===== config.mk =====
export PLATFORM = asap7
export DESIGN_NAME = uart_rx
export DESIGN_NICKNAME = d
export VERILOG_FILES = /design/src/rtl/uart_rx.sv
export SDC_FILE = /design/constraint.sdc
export NUM_CORES = 1
export LEC_CHECK = 0
export BUFFER_PORTS_ARGS = -buffer_cell BUFx2_ASAP7_75t_R
export CORE_ASPECT_RATIO = 0.7
export CORE_MARGIN = 0.5
export CORE_UTILIZATION = 35
export CORNER = BC
export CTS_BUF_LIST = BUFx16f_ASAP7_75t_R
export DETAILED_ROUTE_END_ITERATION = 16
export PLACE_DENSITY = 0.55
export SYNTH_ARGS = -nofsm -noshare
export SYNTH_HDL_FRONTEND = slang
export SYNTH_SLANG_ARGS = --single-unit

===== constraint.sdc =====
# times in ps, capacitances in fF
create_clock -name clk -period 390 [get_ports clk]
set_input_delay 19.5 -clock clk [delete_from_list [all_inputs] [get_ports clk]]
set_output_delay 19.5 -clock clk [all_outputs]
set_load 10 [all_outputs]

===== src/rtl/uart_rx.sv =====
// 8N1 UART receive stage: 2-flop synchroniser, oversampled bit recovery and
// CPU-facing data/status flags (full, framing error, overrun).
module uart_rx #(
  parameter int OVS = 16
) (
  input  logic       clk,
  input  logic       nrst,
  input  logic       rx,
  input  logic [7:0] bauddiv,
  input  logic       rdack,
  output logic [7:0] rxdata,
  output logic       rxfull,
  output logic       ferr,
  output logic       oerr,
  output logic       busy
);

  localparam int CW = $clog2(OVS);
  localparam logic [CW-1:0] HALF_TICK = CW'(OVS / 2 - 1);
  localparam logic [CW-1:0] LAST_TICK = CW'(OVS - 1);

  localparam logic [2:0] S_IDLE  = 3'd0;
  localparam logic [2:0] S_START = 3'd1;
  localparam logic [2:0] S_DATA  = 3'd2;
  localparam logic [2:0] S_STOP  = 3'd3;
  localparam logic [2:0] S_BREAK = 3'd4;

  logic [1:0]    sync_reg, sync_next;
  logic          rxs;
  logic [2:0]    state_reg, state_next;
  logic [7:0]    presc_reg, presc_next;
  logic [CW-1:0] tick_cnt_reg, tick_cnt_next;
  logic [2:0]    bit_cnt_reg, bit_cnt_next;
  logic [7:0]    shift_reg, shift_next;
  logic          done_reg, done_next;
  logic          stop_bit_reg, stop_bit_next;
  logic [7:0]    rxdata_reg, rxdata_next;
  logic          rxfull_reg, rxfull_next;
  logic          ferr_reg, ferr_next;
  logic          oerr_reg, oerr_next;
  logic          tick;

  genvar gi;
  generate
    for (gi = 0; gi < 2; gi++) begin : g_sync
      if (gi == 0) begin : g_first
        assign sync_next[gi] = rx;
      end else begin : g_rest
        assign sync_next[gi] = sync_reg[gi-1];
      end
    end
  endgenerate

  assign rxs  = sync_reg[1];
  assign tick = (state_reg != S_IDLE) && (presc_reg == bauddiv);

  always_comb begin
    state_next    = state_reg;
    presc_next    = (state_reg == S_IDLE || tick) ? 8'd0 : presc_reg + 8'd1;
    tick_cnt_next = tick_cnt_reg;
    bit_cnt_next  = bit_cnt_reg;
    shift_next    = shift_reg;
    done_next     = 1'b0;
    stop_bit_next = stop_bit_reg;
    case (state_reg)
      S_IDLE: begin
        tick_cnt_next = '0;
        if (!rxs) state_next = S_START;
      end
      S_START: if (tick) begin
        if (tick_cnt_reg == HALF_TICK) begin
          tick_cnt_next = '0;
          bit_cnt_next  = 3'd0;
          state_next    = rxs ? S_IDLE : S_DATA;
        end else begin
          tick_cnt_next = tick_cnt_reg + 1'b1;
        end
      end
      S_DATA: if (tick) begin
        if (tick_cnt_reg == LAST_TICK) begin
          tick_cnt_next = '0;
          shift_next    = {rxs, shift_reg[7:1]};
          bit_cnt_next  = bit_cnt_reg + 3'd1;
          if (bit_cnt_reg == 3'd7) state_next = S_STOP;
        end else begin
          tick_cnt_next = tick_cnt_reg + 1'b1;
        end
      end
      S_STOP: if (tick) begin
        if (tick_cnt_reg == LAST_TICK) begin
          tick_cnt_next = '0;
          done_next     = 1'b1;
          stop_bit_next = rxs;
          state_next    = rxs ? S_IDLE : S_BREAK;
        end else begin
          tick_cnt_next = tick_cnt_reg + 1'b1;
        end
      end
      // Line held low past the stop bit: wait for it to go high before re-arming
      S_BREAK: if (rxs) state_next = S_IDLE;
      default: state_next = S_IDLE;
    endcase
  end

  // A read in the completion cycle frees the register, so the new byte is taken
  always_comb begin
    rxdata_next = rxdata_reg;
    rxfull_next = rxfull_reg;
    ferr_next   = ferr_reg;
    oerr_next   = oerr_reg;
    if (done_reg) begin
      if (!rxfull_reg || rdack) begin
        rxdata_next = shift_reg;
        rxfull_next = 1'b1;
        ferr_next   = !stop_bit_reg;
        oerr_next   = 1'b0;
      end else begin
        oerr_next = 1'b1;
      end
    end else if (rdack) begin
      rxfull_next = 1'b0;
      ferr_next   = 1'b0;
      oerr_next   = 1'b0;
    end
  end

  always_ff @(posedge clk or negedge nrst) begin
    if (!nrst) begin
      sync_reg     <= 2'b11;
      state_reg    <= S_IDLE;
      presc_reg    <= 8'd0;
      tick_cnt_reg <= '0;
      bit_cnt_reg  <= 3'd0;
      shift_reg    <= 8'd0;
      done_reg     <= 1'b0;
      stop_bit_reg <= 1'b1;
      rxdata_reg   <= 8'd0;
      rxfull_reg   <= 1'b0;
      ferr_reg     <= 1'b0;
      oerr_reg     <= 1'b0;
    end else begin
      sync_reg     <= sync_next;
      state_reg    <= state_next;
      presc_reg    <= presc_next;
      tick_cnt_reg <= tick_cnt_next;
      bit_cnt_reg  <= bit_cnt_next;
      shift_reg    <= shift_next;
      done_reg     <= done_next;
      stop_bit_reg <= stop_bit_next;
      rxdata_reg   <= rxdata_next;
      rxfull_reg   <= rxfull_next;
      ferr_reg     <= ferr_next;
      oerr_reg     <= oerr_next;
    end
  end

  assign rxdata = rxdata_reg;
  assign rxfull = rxfull_reg;
  assign ferr   = ferr_reg;
  assign oerr   = oerr_reg;
  assign busy   = (state_reg != S_IDLE);

endmodule


==> results of run 1 <==
metrics by stage:
stage	utilization	hold slack [ps]	total power (uW)	worst slack, ps	area [um^2]
finish	0.432	7.07	602	161	38.6
global placement	0.410	20.7	411	166	36.6
global route	0.432	7.99	621	156	38.6
detailed placement	0.410	20.7	411	163	36.6
CTS	0.432	6.50	605	161	38.6
floorplan	-	-6.29	389	180	33.8
cells by family after synthesis:
group                  synth area share
AO/OA/AOI/OAI                     0.187
AND/OR/NAND/NOR                   0.204
other                           0.00136
flip-flops                        0.485
XOR/XNOR                         0.0687
buffers and inverters            0.0546
cells in the final DEF (no fill, tap or decap), types with 2 or more instances in the layout:
cell	instances
AND2x2	7
OR2x2	5
OA211x2	3
NAND2x1	17
INVx1	26
BUFx2	25
OR4x1	9
BUFx16f	5
AOI211x1	2
OR3x1	11
XNOR2x1	8
AOI21x1	10
AO21x1	7
AO22x1	2
TIEHIx1	41
NOR3x1	2
XOR2x2	5
OA21x2	20
DFFASRHQNx1	41
AND3x1	9
NOR2x1	4
OAI21x1	3
OAI22x1	3
area by class of cell:
class | instances | area [um^2] | area share
Tap cell | 58 | 1.69 | 0.0438
Inverter | 26 | 1.14 | 0.0295
Sequential cell | 41 | 15.5 | 0.403
Timing Repair Buffer | 25 | 1.82 | 0.0472
Clock inverter | 3 | 0.262 | 0.00680
Clock buffer | 5 | 1.60 | 0.0416
Tie cell | 41 | 1.79 | 0.0465
Multi-Input combinational cell | 134 | 14.7 | 0.382
layer usage:
metal / vias up / track usage / wire, um
M6: 0 / 0 / 0
M4: 20 / 0.0214 / 33
M2: 1147 / 0.155 / 238
M7: - / 0 / 0
M1: 781 / - / -
M5: 0 / 0.0189 / 10
M3: 89 / 0.0980 / 213
worst min-delay path, stage by stage:
cell     delay [ps]
BUFx2            11
AO21x1           13
AOI21x1           6
repair_timing:
| action | CTS | global route |
|---|---|---|
| hold endpoints to repair | 1 | 0 |
| gates resized for setup | 0 | 0 |
| hold buffers | 2 | 0 |
report_power, final:
| part | switching, uW | internal (uW) | total (uW) |
|---|---|---|---|
| clock network | 71.1 | 122 | 193 |
| logic | 90.7 | 99.1 | 190 |
| registers | 41.7 | 178 | 219 |
| total | 203 | 398 | 602 |
worst max-delay path by stage:
stage / start / end / slack [ps] / cells after the start
after global routing: presc_reg[0] / bit_cnt_reg[1] / 156 / 5
final: presc_reg[0] / bit_cnt_reg[1] / 161 / 5
after floorplan: presc_reg[0] / bit_cnt_reg[1] / 180 / 6
after CTS: presc_reg[0] / bit_cnt_reg[1] / 161 / 5
after global placement: presc_reg[0] / bit_cnt_reg[1] / 166 / 5
after detailed placement: presc_reg[0] / bit_cnt_reg[1] / 163 / 5
==> metrics.cfg, run 1 <==
[min_path]
min_to = oerr
hold_path.class = input pin to flip-flop
min_from = rdack
hold_path_depth = 3

[clock_tree]
clk_latency_ps = 32
numCtsBuffers = 5
htreeDepth = 2
root_buffer = BUFx16f
cts_buffer_depth = 2
clkTransAtPathRegs_ps = 9
clock-sinks = 41
cts_tree = built
cts_setup_buffers = 0

[sta]
drv_slew = 0
clock_skew_ps = 2.24
finalCritPeriodShare = 0.588
slew_headroom = 0.541
setup_viol_count_final = 0
hold_violations = 0
final.setup.tns_ps = 0
post-route-min-period_ps = 229
tightest_slew_ps = 147
rsz0062_at_grt = no
fmax_ghz = 4.36

[final_layout]
area_growth_pct = 20.3
layout-drive-gt1-share = 0.280
fin_cells = 333
final_nets = 286
fillCellCount = 472
num_antenna_cells = 0

[drt]
viasPerCell = 6.12
num_vias = 2037
first_iter_violations = 46
drc = 0
drtAntennaViolNets = 0
avgRoutedWirePerCell_um = 1.49
wl_um = 496
drt-pass1-iter-count = 3

[place]
port_buffers = 23
place_congestion = 0.524
dp_cells = 323
dp_hpwl_um = 354

[die]
start_util = 0.359
coreArea_um2 = 89.2
rows = 29
die_h_um = 9.01
die_area_um2 = 112
io_pins = 24
fp.dieW_um = 12.4

[critical_path]
worstPathMaxFanout = 7
required_ps = 407
slowest_stage = DFFASRHQNx1
crit_path_start_kind = flip-flop
path_cells = XNOR2x1 -> OR4x1 -> OR3x1 -> OR5x1 -> OAI21x1
crit_type = flip-flop to flip-flop
crit_family = simple AND/OR/NAND/NOR gates
timing.rr.end = bit_cnt_reg[1]
r2r_slack_ps = 161
slowest_delay_ps = 59
arrival_ps = 246
worstRegToRegCells = 5
end_kind = flip-flop
crit-reg2reg-launch = presc_reg[0]
crit_buf_inv = 0

[pwr]
irDropWorstVdd_mv = 2.88
p_leak_uw = 0.0207
pwr_density_cell_nw_per_um2 = 15600

[synth]
synth_cell_type_count = 31
synth_most_common_cell = DFFASRHQNx1
netlist_instances = 209
synth_top_cell_by_area = DFFASRHQNx1
mappedNetlistArea_um2 = 32.1
postSynth.asyncResetShare = 1.00
synth_seq_area_share = 0.485
synth_commonest_cells = DFFASRHQNx1 (41), INVx1 (26), OA21x2 (20)
synth_top_area_share = 0.485
ys_ff_latch = 41
post_synth.cell_area_avg_um2 = 0.153
synth_flop_cell = DFFASRHQNx1
synth_area_leaders = DFFASRHQNx1 (48%), OA21x2 (6.4%), NAND2x1 (4.6%), XNOR2x1 (4.4%), AOI21x1 (3.6%)
yosys_warnings = 1

[outcome]
status = complete, no violations

[run]
maxCapViolCount = 0

[global_routing]
grt_usage = 0.0591
first_global_vias = 1743
grt_max_degree = 42
grt_pass1_wl_um = 807
overflow = 0

Power figures use the tool's default switching activity.
==> run 2, diff against run 1 <==
--- a/config.mk
+++ b/config.mk
@@ -5,6 +5,7 @@
 export SDC_FILE = /design/constraint.sdc
 export NUM_CORES = 1
 export LEC_CHECK = 0
+export ABC_AREA = 1
 export BUFFER_PORTS_ARGS = -buffer_cell BUFx2_ASAP7_75t_R
 export CORE_ASPECT_RATIO = 0.7
 export CORE_MARGIN = 0.5
==> constraint.sdc (replaced) <==
# times in ps, capacitances in fF
create_clock -name clk -period 220 [get_ports clk]
set_input_delay 11 -clock clk [delete_from_list [all_inputs] [get_ports clk]]
set_output_delay 11 -clock clk [all_outputs]
set_load 10 [all_outputs]
==> metrics.cfg, run 2 <==
[critical_path]
r2r_slack_ps = 9  ; was 161 ps
arrival_ps = 229  ; was 246 ps
required_ps = 238  ; was 407 ps
end_kind = flip-flop  ; unchanged
endpoint = state_reg[0]  ; was bit_cnt_reg[1]
crit_path_start_kind = flip-flop  ; unchanged
worstRegToRegCells = 9  ; was 5
crit_type = flip-flop to flip-flop  ; unchanged
worstPathMaxFanout = 6  ; was 7
crit-reg2reg-launch = state_reg[2]  ; was presc_reg[0]
crit_path_start = state_reg[2]  ; was presc_reg[0]
timing.rr.end = state_reg[0]  ; was bit_cnt_reg[1]

[sta]
drv_slew = 0  ; unchanged
slew_headroom = 0.645  ; was 0.541
final.setup.tns_ps = 0  ; unchanged
clock_skew_ps = 2.53  ; was 2.24 ps
holdWs_ps = 2.08  ; was 7.07 ps
post-route-min-period_ps = 211  ; was 229 ps
setup_viol_count_final = 0  ; unchanged
fmax_ghz = 4.74  ; was 4.36 GHz
rsz0062_at_grt = no  ; unchanged
finalCritPeriodShare = 0.960  ; was 0.588
hold_violations = 0  ; unchanged
tightest_slew_ps = 114  ; was 147 ps

[clock_tree]
clkTransAtPathRegs_ps = 9  ; about the same
clk_latency_ps = 32  ; about the same
cts_resized = 0  ; unchanged
htreeDepth = 2  ; unchanged
cts_setup_buffers = 0  ; unchanged
clock-sinks = 41  ; unchanged
root_buffer = BUFx16f  ; unchanged
cts_buffer_depth = 2  ; unchanged
hold_buffers = 4  ; was 2
cts_tree = built  ; unchanged
numCtsBuffers = 5  ; unchanged

[drt]
m3WireLength_um = 237  ; was 213 um
wl_um = 580  ; was 496 um
avgRoutedWirePerCell_um = 1.48  ; was 1.49 um
num_vias = 2235  ; was 2,037
drc = 0  ; unchanged
first_iter_violations = 44  ; was 46
drt-m2-wl_um = 291  ; was 238 um
drtAntennaViolNets = 0  ; unchanged
viasPerCell = 5.72  ; was 6.12
wl_m4_um = 39  ; was 33 um
drt-pass1-iter-count = 3  ; unchanged

[pwr]
pwr_density_cell_nw_per_um2 = 24500  ; was 15,600 nW/um^2
combPwrFrac = 0.463  ; was 0.316
p_sw_frac = 0.432  ; was 0.338
power_frac_clock = 0.296  ; was 0.320
net-switching-power_uw = 469  ; was 203 uW
p_int_uw = 617  ; was 398 uW
irDropWorstVdd_mv = 7.40  ; was 2.88 mV
p_leak_uw = 0.0223  ; was 0.0207 uW
p_seq_frac = 0.240  ; was 0.364

[place]
dp_cells = 380  ; was 323
place_congestion = 0.540  ; was 0.524
port_buffers = 23  ; unchanged
dp_hpwl_um = 449  ; was 354 um

[synth]
synth_cell_type_count = 31  ; unchanged
mappedNetlistArea_um2 = 37.2  ; was 32.1 um^2
synth_commonest_cells = INVx1 (43), DFFASRHQNx1 (41), NOR2x1 (32)  ; was DFFASRHQNx1 (41), INVx1 (26), OA21x2 (20)
synth_flop_cell = DFFASRHQNx1  ; unchanged
netlist_instances = 253  ; was 209
ys_ff_latch = 41  ; unchanged
postSynth.asyncResetShare = 1.00  ; unchanged
synth_top_cell_by_area = DFFASRHQNx1  ; unchanged
post_synth.cell_area_avg_um2 = 0.147  ; was 0.153 um^2
synth_top_area_share = 0.418  ; was 0.485
synth_most_common_cell = INVx1  ; was DFFASRHQNx1
yosys_warnings = 1  ; unchanged
synth_seq_area_share = 0.418  ; was 0.485
synth_area_leaders = DFFASRHQNx1 (42%), NOR2x1 (7.5%), INVx1 (5.1%), OAI21x1 (5.0%), NOR3x1 (4.3%)  ; was DFFASRHQNx1 (48%), OA21x2 (6.4%), NAND2x1 (4.6%), XNOR2x1 (4.4%), AOI21x1 (3.6%)

[final_layout]
fin_cells = 391  ; was 333
final_cell_mix = INVx1 (44), DFFASRHQNx1 (41), TIEHIx1 (41), NOR2x1 (32), BUFx2 (27)  ; was DFFASRHQNx1 (41), TIEHIx1 (41), INVx1 (26), BUFx2 (25), OA21x2 (20)
final_common_cell = INVx1
num_antenna_cells = 0  ; unchanged
fillCellCount = 526  ; was 472
area_growth_pct = 19.0  ; was 20.3%
layout-drive-gt1-share = 0.258  ; was 0.280
final_nets = 341  ; was 286

[global_routing]
grt_max_degree = 30  ; was 42
first_global_vias = 2040  ; was 1,743
grt_usage = 0.0619  ; was 0.0591
grt_pass1_wl_um = 974  ; was 807 um
overflow = 0  ; unchanged

[die]
fp.dieW_um = 13.3  ; was 12.4 um
start_util = 0.363  ; was 0.359
io_pins = 24  ; unchanged
die_h_um = 9.63  ; was 9.01 um
rows = 31  ; was 29
coreArea_um2 = 103  ; was 89.2 um^2
die_area_um2 = 128  ; was 112 um^2

[min_path]
hold_path.class = input pin to flip-flop  ; unchanged

[run]
maxCapViolCount = 0  ; unchanged

[outcome]
status = complete, no violations  ; unchanged

==> run 2: cell count changes after synthesis, sizes merged, moves of 8 or more <==
| cell | change |
|---|---|
| AO21 | +9 |
| INV | +22 |
| NAND3 | +9 |
| NOR2 | +32 |
| NOR3 | +8 |
| OA21 | -17 |
| OAI21 | +13 |
| OR3 | -9 |
| OR4 | -9 |
==> run 2: how the worst min path moves through the flow <==
stage | start | cells after the start | slack (ps) | to
floorplan | nrst | 0 | -15 | stop_bit_reg
global placement | rx | 1 | 12 | sync_reg[0]
detailed placement | rx | 1 | 12 | sync_reg[0]
CTS | rx | 3 | 1 | sync_reg[0]
global route | rx | 3 | 1 | sync_reg[0]
finish | rx | 3 | 2 | sync_reg[0]
==> run 2: area by class of cell <==
type	instances	area, um^2	share of cell area
Sequential cell	41	15.5	0.351
Inverter	48	2.26	0.0510
Tap cell	62	1.81	0.0408
Clock inverter	2	0.102	0.00230
Clock buffer	5	1.60	0.0362
Timing Repair Buffer	35	2.67	0.0602
Multi-Input combinational cell	157	18.5	0.418
Tie cell	41	1.79	0.0405
==> run 2: cells by family (layout without fill, tap and decap cells) <==
| group | count (synthesis) | count (layout) | share of synthesized area |
|---|---|---|---|
| AOI/OAI and AO/OA | 47 | 47 | 0.134 |
| buffers and inverters | 54 | 90 | 0.0834 |
| xor gates and xnor gates | 14 | 14 | 0.0603 |
| DFF | 41 | 41 | 0.418 |
| and+or+nand+nor | 96 | 96 | 0.304 |
| other | 1 | 41 | 0.00118 |
==> run 2: power groups by stage <==
stage / sequential [uW] / combinational (uW) / clock [uW]
floorplan: 260 / 458 / 0
global placement: 264 / 503 / 0
detailed placement: 264 / 504 / 0
CTS: 262 / 506 / 326
global route: 264 / 526 / 333
finish: 261 / 503 / 322
==> run 2: worst max-delay path: stages, from the launching register on <==
cell and delay [ps]:
DFFASRHQNx1 63, AND2x4 23, NAND2x2 12, INVx2 14, OAI21x1 11, NAND2x1 20, NOR2x2 21, INVx3 11
OAI21x1 12, NAND2x2 9
==> run 2: stage by stage <==
stage	setup WS, ps	instance area, um^2	power [uW]	utilization
2_1_floorplan	27.1	39.0	718	-
3_3_place_gp	10.3	42.3	767	0.412
3_5_place_dp	9.48	42.3	768	0.412
4_1_cts	9.06	44.3	1090	0.432
5_1_grt	2.37	44.3	1120	0.432
6_report	8.86	44.3	1090	0.432
==> run 2: per-layer routing <==
metal | track usage | up-vias | part of all wire
M5 | 0.0154 | 0 | 0.021
M7 | 0 | - | 0
M4 | 0.0213 | 20 | 0.067
M6 | 0 | 0 | 0
M2 | 0.165 | 1242 | 0.50
M1 | - | 891 | -
M3 | 0.104 | 82 | 0.41
==> run 3, diff against run 2 <==
--- a/config.mk
+++ b/config.mk
@@ -5,9 +5,8 @@
 export SDC_FILE = /design/constraint.sdc
 export NUM_CORES = 1
 export LEC_CHECK = 0
-export ABC_AREA = 1
-export BUFFER_PORTS_ARGS = -buffer_cell BUFx2_ASAP7_75t_R
-export CORE_ASPECT_RATIO = 0.7
+export BUFFER_PORTS_ARGS = -buffer_cell BUFx4_ASAP7_75t_R
+export CORE_ASPECT_RATIO = 1.75
 export CORE_MARGIN = 0.5
 export CORE_UTILIZATION = 35
 export CORNER = BC
==> metrics.cfg, run 3 (same netlist as run 1, synthesis figures left out) <==
[clock_tree]
clock-sinks = 41  ; unchanged
cts_tree = built  ; unchanged
cts_buffer_depth = 2  ; unchanged
numCtsBuffers = 5  ; unchanged
clkTransAtPathRegs_ps = 10  ; was 9 ps
clk_latency_ps = 32  ; about the same
cts_setup_buffers = 0  ; unchanged
htreeDepth = 2  ; unchanged
root_buffer = BUFx16f  ; unchanged

[global_routing]
grt_max_degree = 42  ; was 30
grt_pass1_wl_um = 943  ; was 974 um
overflow = 0  ; unchanged
grt_usage = 0.0680  ; was 0.0619
first_global_vias = 2128  ; was 2,040

[pwr]
p_leak_uw = 0.0230  ; was 0.0223 uW
irDropWorstVdd_mv = 6.97  ; was 7.40 mV
pwr_density_cell_nw_per_um2 = 26900  ; was 24,500 nW/um^2

[sta]
post-route-min-period_ps = 210  ; was 211 ps
finalCritPeriodShare = 0.957  ; was 0.960
tightest_slew_ps = 102  ; was 114 ps
setup_viol_count_final = 0  ; unchanged
clock_skew_ps = 2.48  ; was 2.53 ps
final.setup.tns_ps = 0  ; unchanged
rsz0062_at_grt = no  ; unchanged
fmax_ghz = 4.75  ; was 4.74 GHz
slew_headroom = 0.681  ; was 0.645
drv_slew = 0  ; unchanged
hold_violations = 0  ; unchanged

[final_layout]
layout-drive-gt1-share = 0.317  ; was 0.258
area_growth_pct = 29.6  ; was 19.0%
final_cell_mix = DFFASRHQNx1 (41), TIEHIx1 (41), INVx1 (26), BUFx4 (23), OA21x2 (20)  ; was INVx1 (44), DFFASRHQNx1 (41), TIEHIx1 (41), NOR2x1 (32), BUFx2 (27)
final_nets = 301  ; was 341
utilization = 0.466  ; was 0.432
num_antenna_cells = 0  ; unchanged

[drt]
drc = 0  ; unchanged
first_iter_violations = 25  ; was 44
drt-pass1-iter-count = 4  ; was 3
wl_m4_um = 25  ; was 39 um
m3WireLength_um = 329  ; was 237 um
drtAntennaViolNets = 0  ; unchanged
avgRoutedWirePerCell_um = 1.42  ; was 1.48 um
viasPerCell = 5.36  ; was 5.72
num_vias = 2048  ; was 2,235
wl_um = 542  ; was 580 um
drt-m2-wl_um = 171  ; was 291 um

[min_path]
hold_path.class = input pin to flip-flop  ; unchanged
hold_path_depth = 3  ; unchanged

[critical_path]
required_ps = 237  ; was 238 ps
crit_path_frequent_cell = OR4x1
path_cells = XNOR2x1 -> OR4x1 -> OR4x1 -> OA21x2 -> AOI21x1  ; was AND2x4 -> NAND2x2 -> INVx2 -> OAI21x1 -> NAND2x1 -> NOR2x2 -> INVx3 -> OAI21x1 -> NAND2x2
crit_family = simple AND/OR/NAND/NOR gates  ; unchanged
arrival_ps = 227  ; was 229 ps
end_kind = flip-flop  ; unchanged
worstRegToRegCells = 5  ; was 9
crit_type = flip-flop to flip-flop  ; unchanged
slowest_stage = OR4x1  ; was DFFASRHQNx1
worstPathMaxFanout = 10  ; was 6
crit_buf_inv = 0  ; was 2
slowest_delay_ps = 51  ; was 63 ps
path_depth = 5  ; was 9
crit_path_start_kind = flip-flop  ; unchanged

[die]
rows = 46  ; was 31
coreArea_um2 = 89.2  ; was 103 um^2
die_area_um2 = 112  ; was 128 um^2
die_h_um = 13.7  ; was 9.63 um
io_pins = 24  ; unchanged
fp.dieW_um = 8.23  ; was 13.3 um
start_util = 0.359  ; was 0.363

[place]
place_congestion = 0.503  ; was 0.540
dp_hpwl_um = 417  ; was 449 um
port_buffers = 23  ; unchanged

[outcome]
status = complete, no violations  ; unchanged

[run]
maxCapViolCount = 0  ; unchanged

run 3: changes by cell type in the layout (fill, tap and decap cells not counted), sizes merged, moves of 3 or more:
cell   delta
OR4       +9
OR2       +5
INV      -21
NAND2     -5
OA211     +3
OAI21    -13
NAND3     -9
NOR3      -8
OAI22     +3
BUF       +5
OR3       +9
NOR2     -32
AO21      -9
OA21     +17
run 3: stage by stage:
step,setup slack (ps),power (uW),area [um^2],std cells,hold WS (ps)
final,9.56,1120,41.5,382,1.99
after global routing,3.54,1150,41.5,382,2.02
after CTS,9.24,1130,41.5,382,2.00
after detailed placement,11.8,780,39.5,371,17.4
after global placement,12.3,779,39.5,371,17.3
after floorplan,10.2,689,33.8,249,-14.8
run 3: area by class of cell:
cell class,instances,area [um^2]
Timing Repair Buffer,40,3.79
Tap cell,92,2.68
Fill cell,462,47.7
Clock buffer,5,1.60
Inverter,26,1.14
Tie cell,41,1.79
Multi-Input combinational cell,134,14.7
Clock inverter,3,0.262
Sequential cell,41,15.5
run 3: repair_timing:
item	CTS	global route
hold buffers	3	0
gates resized for setup	0	0
endpoints found under the hold margin	39	0
run 3: power breakdown:
part,internal [uW],switching [uW]
Clock,215,125
Sequential,314,58.9
Combinational,215,187
run 3: tightest hold or removal path, cell delays in order:
cell,delay [ps]
BUFx4,15
AO21x1,13
AOI21x1,6
run 3: worst paths after layout:
path	startpoint	end	slack (ps)
min in group asynchronous	nrst	oerr	4
worst min-delay path	rdack	oerr	2
worst min register to register	sync_reg[0]	sync_reg[1]	31
max in group asynchronous	nrst	sync_reg[0]	178
worst max-delay path	presc_reg[5]	shift_reg[1]	10
worst max register to register	presc_reg[5]	shift_reg[1]	10
run 3: per-layer routing:
metal | up-vias | share of wire | global-route usage
M7 | - | 0 | 0
M4 | 16 | 0.046 | 0.0211
M3 | 57 | 0.61 | 0.167
M5 | 0 | 0.028 | 0.0256
M1 | 812 | - | -
M6 | 0 | 0 | 0
M2 | 1163 | 0.32 | 0.111
